--- config.mk ---
export PLATFORM = asap7
export DESIGN_NAME = sram_port_arbiter_flat
export DESIGN_NICKNAME = d
export VERILOG_FILES = /design/src/rtl/sram_arb_pkg.sv /design/src/rtl/sram_port_arbiter_if.sv /design/src/rtl/rr_pick.sv /design/src/rtl/sram_port_arbiter.sv /design/src/flat_wrapper.sv
export SDC_FILE = /design/constraint.sdc
export NUM_CORES = 1
export LEC_CHECK = 0
export ABC_AREA = 1
export BUFFER_PORTS_ARGS = -buffer_cell BUFx2_ASAP7_75t_R
export CAP_MARGIN = 0
export CORE_ASPECT_RATIO = 1.5
export CORE_MARGIN = 1.5
export CORE_UTILIZATION = 32
export CORNER = BC
export DETAILED_ROUTE_END_ITERATION = 12
export GPL_ROUTABILITY_DRIVEN = 0
export GPL_TIMING_DRIVEN = 1
export HOLD_SLACK_MARGIN = 12.0
export REMOVE_ABC_BUFFERS = 1
export SLEW_MARGIN = 0
export SYNTH_ARGS = -nofsm -noshare
export SYNTH_HDL_FRONTEND = slang
export SYNTH_SLANG_ARGS = --single-unit
--- constraint.sdc ---
# times in ps, capacitances in fF
create_clock -name clk -period 430 [get_ports clk]
set_input_delay 86 -clock clk [delete_from_list [all_inputs] [get_ports clk]]
set_output_delay 86 -clock clk [all_outputs]
set_load 5 [all_outputs]
--- src/rtl/sram_arb_pkg.sv ---
// Shared constants and helpers for the SRAM port arbiter.
// Defines the req_we encoding and the requester-ID width helper.
package sram_arb_pkg;

  localparam logic RD = 1'b0;
  localparam logic WR = 1'b1;

  // ID width, never zero even for a degenerate single-requester build
  function automatic int unsigned idw(input int unsigned n);
    return (n > 1) ? $clog2(n) : 1;
  endfunction

endpackage

--- src/rtl/sram_port_arbiter_if.sv ---
// Requester, response and SRAM-side bus of the SRAM port arbiter.
// slave = arbiter side, master = requesters/consumer/SRAM side.
interface sram_port_arbiter_if
  import sram_arb_pkg::*;
#(
  parameter int unsigned N_REQ = 4,
  parameter int unsigned WIDTH = 32,
  parameter int unsigned DEPTH = 32
);
  localparam int unsigned AW  = $clog2(DEPTH);
  localparam int unsigned IDW = idw(N_REQ);

  logic [N_REQ-1:0]       req_valid;
  logic [N_REQ-1:0]       req_we;
  logic [N_REQ*AW-1:0]    req_addr;
  logic [N_REQ*WIDTH-1:0] req_wdata;
  logic [N_REQ-1:0]       req_ready;

  logic                   rsp_valid;
  logic                   rsp_ready;
  logic [IDW-1:0]         rsp_id;
  logic [WIDTH-1:0]       rsp_data;

  logic [AW-1:0]          sram_addr;
  logic                   sram_ren;
  logic                   sram_wen;
  logic [WIDTH-1:0]       sram_d;
  logic [WIDTH-1:0]       sram_q;

  modport slave (
    input  req_valid, req_we, req_addr, req_wdata, rsp_ready, sram_q,
    output req_ready, rsp_valid, rsp_id, rsp_data, sram_addr, sram_ren, sram_wen, sram_d
  );

  modport master (
    output req_valid, req_we, req_addr, req_wdata, rsp_ready, sram_q,
    input  req_ready, rsp_valid, rsp_id, rsp_data, sram_addr, sram_ren, sram_wen, sram_d
  );

endinterface

--- src/rtl/rr_pick.sv ---
// Combinational round-robin picker: first eligible requester at or after ptr_i.
module rr_pick
  import sram_arb_pkg::*;
#(
  parameter int unsigned N_REQ = 4,
  parameter int unsigned IDW   = idw(N_REQ)
) (
  input  logic [N_REQ-1:0] eligible_i,
  input  logic [IDW-1:0]   ptr_i,
  output logic [N_REQ-1:0] grant_o,
  output logic [IDW-1:0]   idx_o,
  output logic             any_o
);

  int unsigned    cand;
  logic [IDW-1:0] cand_idx;

  always_comb begin
    grant_o  = '0;
    idx_o    = '0;
    any_o    = 1'b0;
    cand     = 0;
    cand_idx = '0;
    for (int unsigned off = 0; off < N_REQ; off++) begin
      cand = 32'(ptr_i) + off;
      if (cand >= N_REQ) cand = cand - N_REQ;
      cand_idx = IDW'(cand);
      if (!any_o && eligible_i[cand_idx]) begin
        any_o             = 1'b1;
        idx_o             = cand_idx;
        grant_o[cand_idx] = 1'b1;
      end
    end
  end

endmodule

--- src/rtl/sram_port_arbiter.sv ---
// Round-robin sharing of one single-port SRAM between N_REQ requesters,
// with in-order, ID-tagged read responses through a credit-protected FIFO.
module sram_port_arbiter
  import sram_arb_pkg::*;
#(
  parameter int unsigned N_REQ     = 4,
  parameter int unsigned WIDTH     = 32,
  parameter int unsigned DEPTH     = 32,
  parameter int unsigned RSP_DEPTH = 2
) (
  input logic               clk,
  input logic               rst,
  sram_port_arbiter_if.slave bus
);

  localparam int unsigned AW  = $clog2(DEPTH);
  localparam int unsigned IDW = idw(N_REQ);
  localparam int unsigned PW  = $clog2(RSP_DEPTH);
  localparam int unsigned CW  = $clog2(RSP_DEPTH + 1);

  logic [IDW-1:0]   rr_ptr_d, rr_ptr_q;
  logic             inflight_d, inflight_q;
  logic [IDW-1:0]   inflight_id_d, inflight_id_q;
  logic [CW-1:0]    count_d, count_q;
  logic [PW-1:0]    wptr_d, wptr_q, rptr_d, rptr_q;
  logic [IDW-1:0]   fifo_id_d [RSP_DEPTH];
  logic [IDW-1:0]   fifo_id_q [RSP_DEPTH];
  logic [WIDTH-1:0] fifo_data_d [RSP_DEPTH];
  logic [WIDTH-1:0] fifo_data_q [RSP_DEPTH];

  logic             rsp_valid, push, pop, rd_ok;
  logic [N_REQ-1:0] eligible, pick_onehot;
  logic [IDW-1:0]   pick_idx;
  logic             pick_any, grant_vld, grant_we;

  function automatic logic [PW-1:0] ptr_inc(input logic [PW-1:0] p);
    return (p == PW'(RSP_DEPTH - 1)) ? '0 : p + 1'b1;
  endfunction

  // Outputs are forced quiet during rst even though state clears only at the edge
  assign rsp_valid = (count_q != '0) && !rst;
  assign pop       = rsp_valid && bus.rsp_ready;
  assign push      = inflight_q;

  // Credit counts the read in flight so a full FIFO can never be overrun
  assign rd_ok = (32'(count_q) + 32'(inflight_q) - 32'(pop)) < RSP_DEPTH;

  always_comb begin
    eligible = '0;
    for (int unsigned i = 0; i < N_REQ; i++) begin
      eligible[i] = bus.req_valid[i] && ((bus.req_we[i] == WR) || rd_ok);
    end
  end

  rr_pick #(
    .N_REQ (N_REQ),
    .IDW   (IDW)
  ) u_rr_pick (
    .eligible_i (eligible),
    .ptr_i      (rr_ptr_q),
    .grant_o    (pick_onehot),
    .idx_o      (pick_idx),
    .any_o      (pick_any)
  );

  assign grant_vld     = pick_any && !rst;
  assign grant_we      = bus.req_we[pick_idx];
  assign bus.req_ready = grant_vld ? pick_onehot : '0;

  always_comb begin
    bus.sram_addr = '0;
    bus.sram_d    = '0;
    bus.sram_ren  = 1'b0;
    bus.sram_wen  = 1'b0;
    if (grant_vld) begin
      bus.sram_addr = bus.req_addr[pick_idx*AW +: AW];
      bus.sram_d    = bus.req_wdata[pick_idx*WIDTH +: WIDTH];
      bus.sram_wen  = (grant_we == WR);
      bus.sram_ren  = (grant_we == RD);
    end
  end

  always_comb begin
    rr_ptr_d      = rr_ptr_q;
    inflight_d    = grant_vld && (grant_we == RD);
    inflight_id_d = pick_idx;
    if (grant_vld) begin
      rr_ptr_d = (pick_idx == IDW'(N_REQ - 1)) ? '0 : pick_idx + 1'b1;
    end
  end

  // Read data arrives one cycle after the grant and is captured with its tag
  always_comb begin
    fifo_id_d   = fifo_id_q;
    fifo_data_d = fifo_data_q;
    wptr_d      = wptr_q;
    rptr_d      = rptr_q;
    count_d     = count_q;
    if (push) begin
      fifo_id_d[wptr_q]   = inflight_id_q;
      fifo_data_d[wptr_q] = bus.sram_q;
      wptr_d              = ptr_inc(wptr_q);
    end
    if (pop) begin
      rptr_d = ptr_inc(rptr_q);
    end
    unique case ({push, pop})
      2'b10:   count_d = count_q + 1'b1;
      2'b01:   count_d = count_q - 1'b1;
      default: count_d = count_q;
    endcase
  end

  assign bus.rsp_valid = rsp_valid;
  assign bus.rsp_id    = fifo_id_q[rptr_q];
  assign bus.rsp_data  = fifo_data_q[rptr_q];

  always_ff @(posedge clk) begin
    if (rst) begin
      rr_ptr_q      <= '0;
      inflight_q    <= 1'b0;
      inflight_id_q <= '0;
      count_q       <= '0;
      wptr_q        <= '0;
      rptr_q        <= '0;
    end else begin
      rr_ptr_q      <= rr_ptr_d;
      inflight_q    <= inflight_d;
      inflight_id_q <= inflight_id_d;
      count_q       <= count_d;
      wptr_q        <= wptr_d;
      rptr_q        <= rptr_d;
    end
  end

  always_ff @(posedge clk) begin
    fifo_id_q   <= fifo_id_d;
    fifo_data_q <= fifo_data_d;
  end

  a_no_ren_wen: assert property (@(posedge clk) disable iff (rst)
    !(bus.sram_ren && bus.sram_wen));

  a_no_overflow: assert property (@(posedge clk) disable iff (rst)
    !(push && !pop && (count_q == CW'(RSP_DEPTH))));

endmodule

--- src/flat_wrapper.sv ---
// flat-port wrapper written by rule: the top's interface ports become plain ports
module sram_port_arbiter_flat import sram_arb_pkg::*;
#(
  parameter int unsigned N_REQ     = 4,
  parameter int unsigned WIDTH     = 32,
  parameter int unsigned DEPTH     = 32,
  parameter int unsigned RSP_DEPTH = 2
)
  (clk, rst, bus_req_valid, bus_req_we, bus_req_addr, bus_req_wdata, bus_rsp_ready, bus_sram_q, bus_req_ready, bus_rsp_valid, bus_rsp_id, bus_rsp_data, bus_sram_addr, bus_sram_ren, bus_sram_wen, bus_sram_d);
  sram_port_arbiter_if #(.N_REQ(N_REQ), .WIDTH(WIDTH), .DEPTH(DEPTH)) bus_i ();
  input logic clk;
  input logic rst;
  input wire logic [$bits(bus_i.req_valid)-1:0] bus_req_valid;
  input wire logic [$bits(bus_i.req_we)-1:0] bus_req_we;
  input wire logic [$bits(bus_i.req_addr)-1:0] bus_req_addr;
  input wire logic [$bits(bus_i.req_wdata)-1:0] bus_req_wdata;
  input wire logic [$bits(bus_i.rsp_ready)-1:0] bus_rsp_ready;
  input wire logic [$bits(bus_i.sram_q)-1:0] bus_sram_q;
  output wire logic [$bits(bus_i.req_ready)-1:0] bus_req_ready;
  output wire logic [$bits(bus_i.rsp_valid)-1:0] bus_rsp_valid;
  output wire logic [$bits(bus_i.rsp_id)-1:0] bus_rsp_id;
  output wire logic [$bits(bus_i.rsp_data)-1:0] bus_rsp_data;
  output wire logic [$bits(bus_i.sram_addr)-1:0] bus_sram_addr;
  output wire logic [$bits(bus_i.sram_ren)-1:0] bus_sram_ren;
  output wire logic [$bits(bus_i.sram_wen)-1:0] bus_sram_wen;
  output wire logic [$bits(bus_i.sram_d)-1:0] bus_sram_d;
  assign bus_i.req_valid = bus_req_valid;
  assign bus_i.req_we = bus_req_we;
  assign bus_i.req_addr = bus_req_addr;
  assign bus_i.req_wdata = bus_req_wdata;
  assign bus_i.rsp_ready = bus_rsp_ready;
  assign bus_i.sram_q = bus_sram_q;
  assign bus_req_ready = bus_i.req_ready;
  assign bus_rsp_valid = bus_i.rsp_valid;
  assign bus_rsp_id = bus_i.rsp_id;
  assign bus_rsp_data = bus_i.rsp_data;
  assign bus_sram_addr = bus_i.sram_addr;
  assign bus_sram_ren = bus_i.sram_ren;
  assign bus_sram_wen = bus_i.sram_wen;
  assign bus_sram_d = bus_i.sram_d;
  sram_port_arbiter #(.N_REQ(N_REQ), .WIDTH(WIDTH), .DEPTH(DEPTH), .RSP_DEPTH(RSP_DEPTH)) u_core (.clk(clk), .rst(rst), .bus(bus_i));
endmodule
==> flow_metrics.env <==
export IMPL_outcome="finished with violations"
export IMPL_violations="setup timing"
export IMPL_r2r_start="u_core.count_q[0]$_SDFFE_PP0P_"
export IMPL_cp_arrival_ps=357
export IMPL_power_mw=3.29
export IMPL_finalMaxSlewViolations=0
export IMPL_core_sq_um=268
export IMPL_path_class="reg -> out"
export IMPL_rows=74
export IMPL_portBuffers=268
export IMPL_ys_ff_latch=77
export IMPL_clk_latency_ps=48
export IMPL_r2r_cells=17
export IMPL_grt_max_degree=56
export IMPL_grt_overflow_total=0
export IMPL_die_y_microns=23.2
export IMPL_fin_ws_ps=-12.8
export IMPL_synth_area_leader_cell="DFFHQNx1"
export IMPL_drc=0
export IMPL_avgSynthCellArea_sq_um=0.106
export IMPL_tns_ps=-354
export IMPL_cp_max_fo=8
export IMPL_hold_viol=0
export IMPL_period_minus_slack_ps=443
export IMPL_layout_drive_gt1_share=0.404
export IMPL_syn_inst=821
export IMPL_ys_seq_area_frac=0.259
export IMPL_utilization=0.447
export IMPL_yosysUniqueCellTypes=25
export IMPL_use_m4=0.0685
export IMPL_numCtsBuffers=9
export IMPL_die_x_microns=16.5
export IMPL_startpoint_type="register"
export IMPL_routed_wl_microns=2420
export IMPL_vdd_drop_max_uv=5670
export IMPL_crit_end="bus_sram_d[15]"
export IMPL_grt_util_all_layers=0.0765
export IMPL_dieArea_sq_um=381
export IMPL_clkSlewWorstSetupHoldPaths_ps=19
export IMPL_syn_to_final_growth_pct=37.6
export IMPL_cts_tree="done"
export IMPL_hp_class="reg -> reg"
export IMPL_cp_required_ps=344
export IMPL_setup_viol=37
export IMPL_worst_slew_pin_slew_ps=209
export IMPL_finalNonFillerCells=1273
export IMPL_final_antenna_net_count=0
export IMPL_dp_slack_ps=-32.6
export IMPL_crit_path_end_kind="output pin"
export IMPL_skew_ps=2.90
export IMPL_nFillCells=1501
export IMPL_r2r_slack_ps=132
export IMPL_p_per_area_nw_per_um2=27500
export IMPL_root_buffer="BUFx4"
export IMPL_crit_path_start="u_core.count_q[0]$_SDFFE_PP0P_"
export IMPL_start_util=0.325
export IMPL_drt_iter0_markers=96
export IMPL_io_pins=269
export IMPL_busiest_layer="M3"
export IMPL_cts_buffer_depth=2
export IMPL_viasPerCell=5.80
export IMPL_antenna_cells=0
export IMPL_slew_headroom=0.346
export IMPL_netlist_area_sq_um=86.9
export IMPL_synthTopCellsByArea="DFFHQNx1 26%, NOR2x1 16%, OAI21x1 13%, AO21x1 10%, AND2x2 8.1%"
export IMPL_max_freq_mhz=2260
export IMPL_vias=7384
export IMPL_grt_pass1_vias=7405
export IMPL_use_m2=0.137
export IMPL_yosysWarnings=1
export IMPL_place_hpwl_microns=1990
export IMPL_cts_htree_levels=3
export IMPL_cts_sinks=77
export IMPL_drtPass1Iterations=4
export IMPL_place_inst=1241
export IMPL_maxCapViolations=0
export IMPL_grt_setup_unrepaired="yes"
export IMPL_grt_first_pass_wirelength_microns=3720
export IMPL_r2r_end="u_core.inflight_q$_SDFF_PP0_"
export IMPL_finalCritPeriodShare=1.03
export IMPL_m3_usage=0.147
export IMPL_p_leak_nw=74.5
export IMPL_nNetsFinal=1311
export IMPL_synth_top_area_frac=0.259
export IMPL_wl_per_cell_microns=1.90
==> cell usage after synthesis (all sizes together) <==
| cell type | count |
|---|---|
| OA21 | 1 |
| BUF | 56 |
| AOI22 | 1 |
| INV | 129 |
| NOR2 | 160 |
| AND3 | 36 |
| OAI21 | 96 |
| DFFHQN | 77 |
| AOI21 | 57 |
| AND2 | 80 |
| OR3 | 1 |
| OR4 | 1 |
| OR2 | 1 |
| AO32 | 1 |
| NOR3 | 3 |
| NAND2 | 17 |
| OA211 | 2 |
| AO21 | 102 |
==> metal layers <==
layer	wire length, microns	vias to the layer above
M4	447	90
M2	785	3689
M6	0	0
M5	121	0
M1	-	3186
M3	1070	419
M7	0	-
==> area by class of cell <==
| cell class | instances | area (sq um) | share of cell area |
|---|---|---|---|
| timing repair buffer | 344 | 29.7 | 0.249 |
| clock buffer | 11 | 1.27 | 0.0106 |
| sequential | 77 | 22.5 | 0.188 |
| inverter | 129 | 5.69 | 0.0476 |
| multi-input combinational | 559 | 55.6 | 0.465 |
| clock inverter | 5 | 0.394 | 0.00329 |
| tap | 148 | 4.32 | 0.0361 |
==> through the flow <==
| step | hold slack [ps] | cell area [sq um] |
|---|---|---|
| after CTS | 36.9 | 117 |
| after global routing | 38.0 | 119 |
| final | 36.5 | 119 |
| after floorplan | 35.5 | 82.0 |
| after global placement | 36.5 | 113 |
| after detailed placement | 36.8 | 113 |
==> power breakdown <==
part	internal [mW]	total [mW]	leakage (nW)	switching [mW]
Clock	0.0778	0.179	1.28	0.101
Combinational	1.14	2.52	61.1	1.38
Sequential	0.507	0.589	12.2	0.0822
==> cells in the final DEF (no fill, tap or decap), types with 3 or more instances in the layout <==
cell,n
BUFx2,228
NOR2x1,156
INVx1,127
AO21x1,102
OAI21x1,96
BUFx3,85
DFFHQNx1,76
AOI21x1,57
AND2x2,56
AND3x1,36
AND2x4,24
BUFx6f,20
NAND2x1,13
BUFx4,9
BUFx12f,8
INVx3,5
NOR2x2,4
NAND2x2,4
NOR3x1,3
BUFx4f,3
==> how the worst min path moves through the flow <==
stage,from,to,depth (start not counted)
2_1_floorplan,u_core.fifo_id_q[0]$_DFFE_PP_,u_core.fifo_id_q[0]$_DFFE_PP_,1
3_3_place_gp,u_core.fifo_id_q[0]$_DFFE_PP_,u_core.fifo_id_q[0]$_DFFE_PP_,1
3_5_place_dp,u_core.fifo_id_q[0]$_DFFE_PP_,u_core.fifo_id_q[0]$_DFFE_PP_,1
4_1_cts,u_core.fifo_id_q[0]$_DFFE_PP_,u_core.fifo_id_q[0]$_DFFE_PP_,1
5_1_grt,u_core.fifo_id_q[0]$_DFFE_PP_,u_core.fifo_id_q[0]$_DFFE_PP_,1
6_report,u_core.fifo_id_q[0]$_DFFE_PP_,u_core.fifo_id_q[0]$_DFFE_PP_,1
==> logic make-up after synthesis <==
group / count (synthesis) / share of synthesized area
buffers and inverters: 185 / 0.121
flip-flops: 77 / 0.259
AO/OA/AOI/OAI: 260 / 0.315
AND/OR/NAND/NOR: 299 / 0.306
==> registers in the layout (all words and copies together), names as in the netlist <==
register,count
u_core.rptr_q,1
u_core.wptr_q,1
u_core.rr_ptr_q,2
u_core.fifo_data_q,64
u_core.count_q,2
u_core.fifo_id_q,4
u_core.inflight_q,1
u_core.inflight_id_q,2
==> worst max-delay path, stage by stage (launching register included) <==
cell	delay, ps
DFFHQNx1	46
OR2x2	23
AOI21x1	13
INVx2	13
AOI21x1	13
BUFx3	16
OAI21x1	9
AOI21x1	19
NOR2x1	13
INVx1	12
OAI21x1	9
OAI21x1	19
BUFx6f	22
BUFx6f	20
AND2x2	16
OAI21x1	8
AOI21x1	9
BUFx3	18
==> timing repair <==
item | in CTS | in global routing
cloned | 2 | 3
setup buffers | 6 | 6
setup endpoints to repair | 42 | 43
hold buffers | 0 | 0
pin swaps | 10 | 15
gates resized for setup | 67 | 34
(Power assumes the default switching activity.)
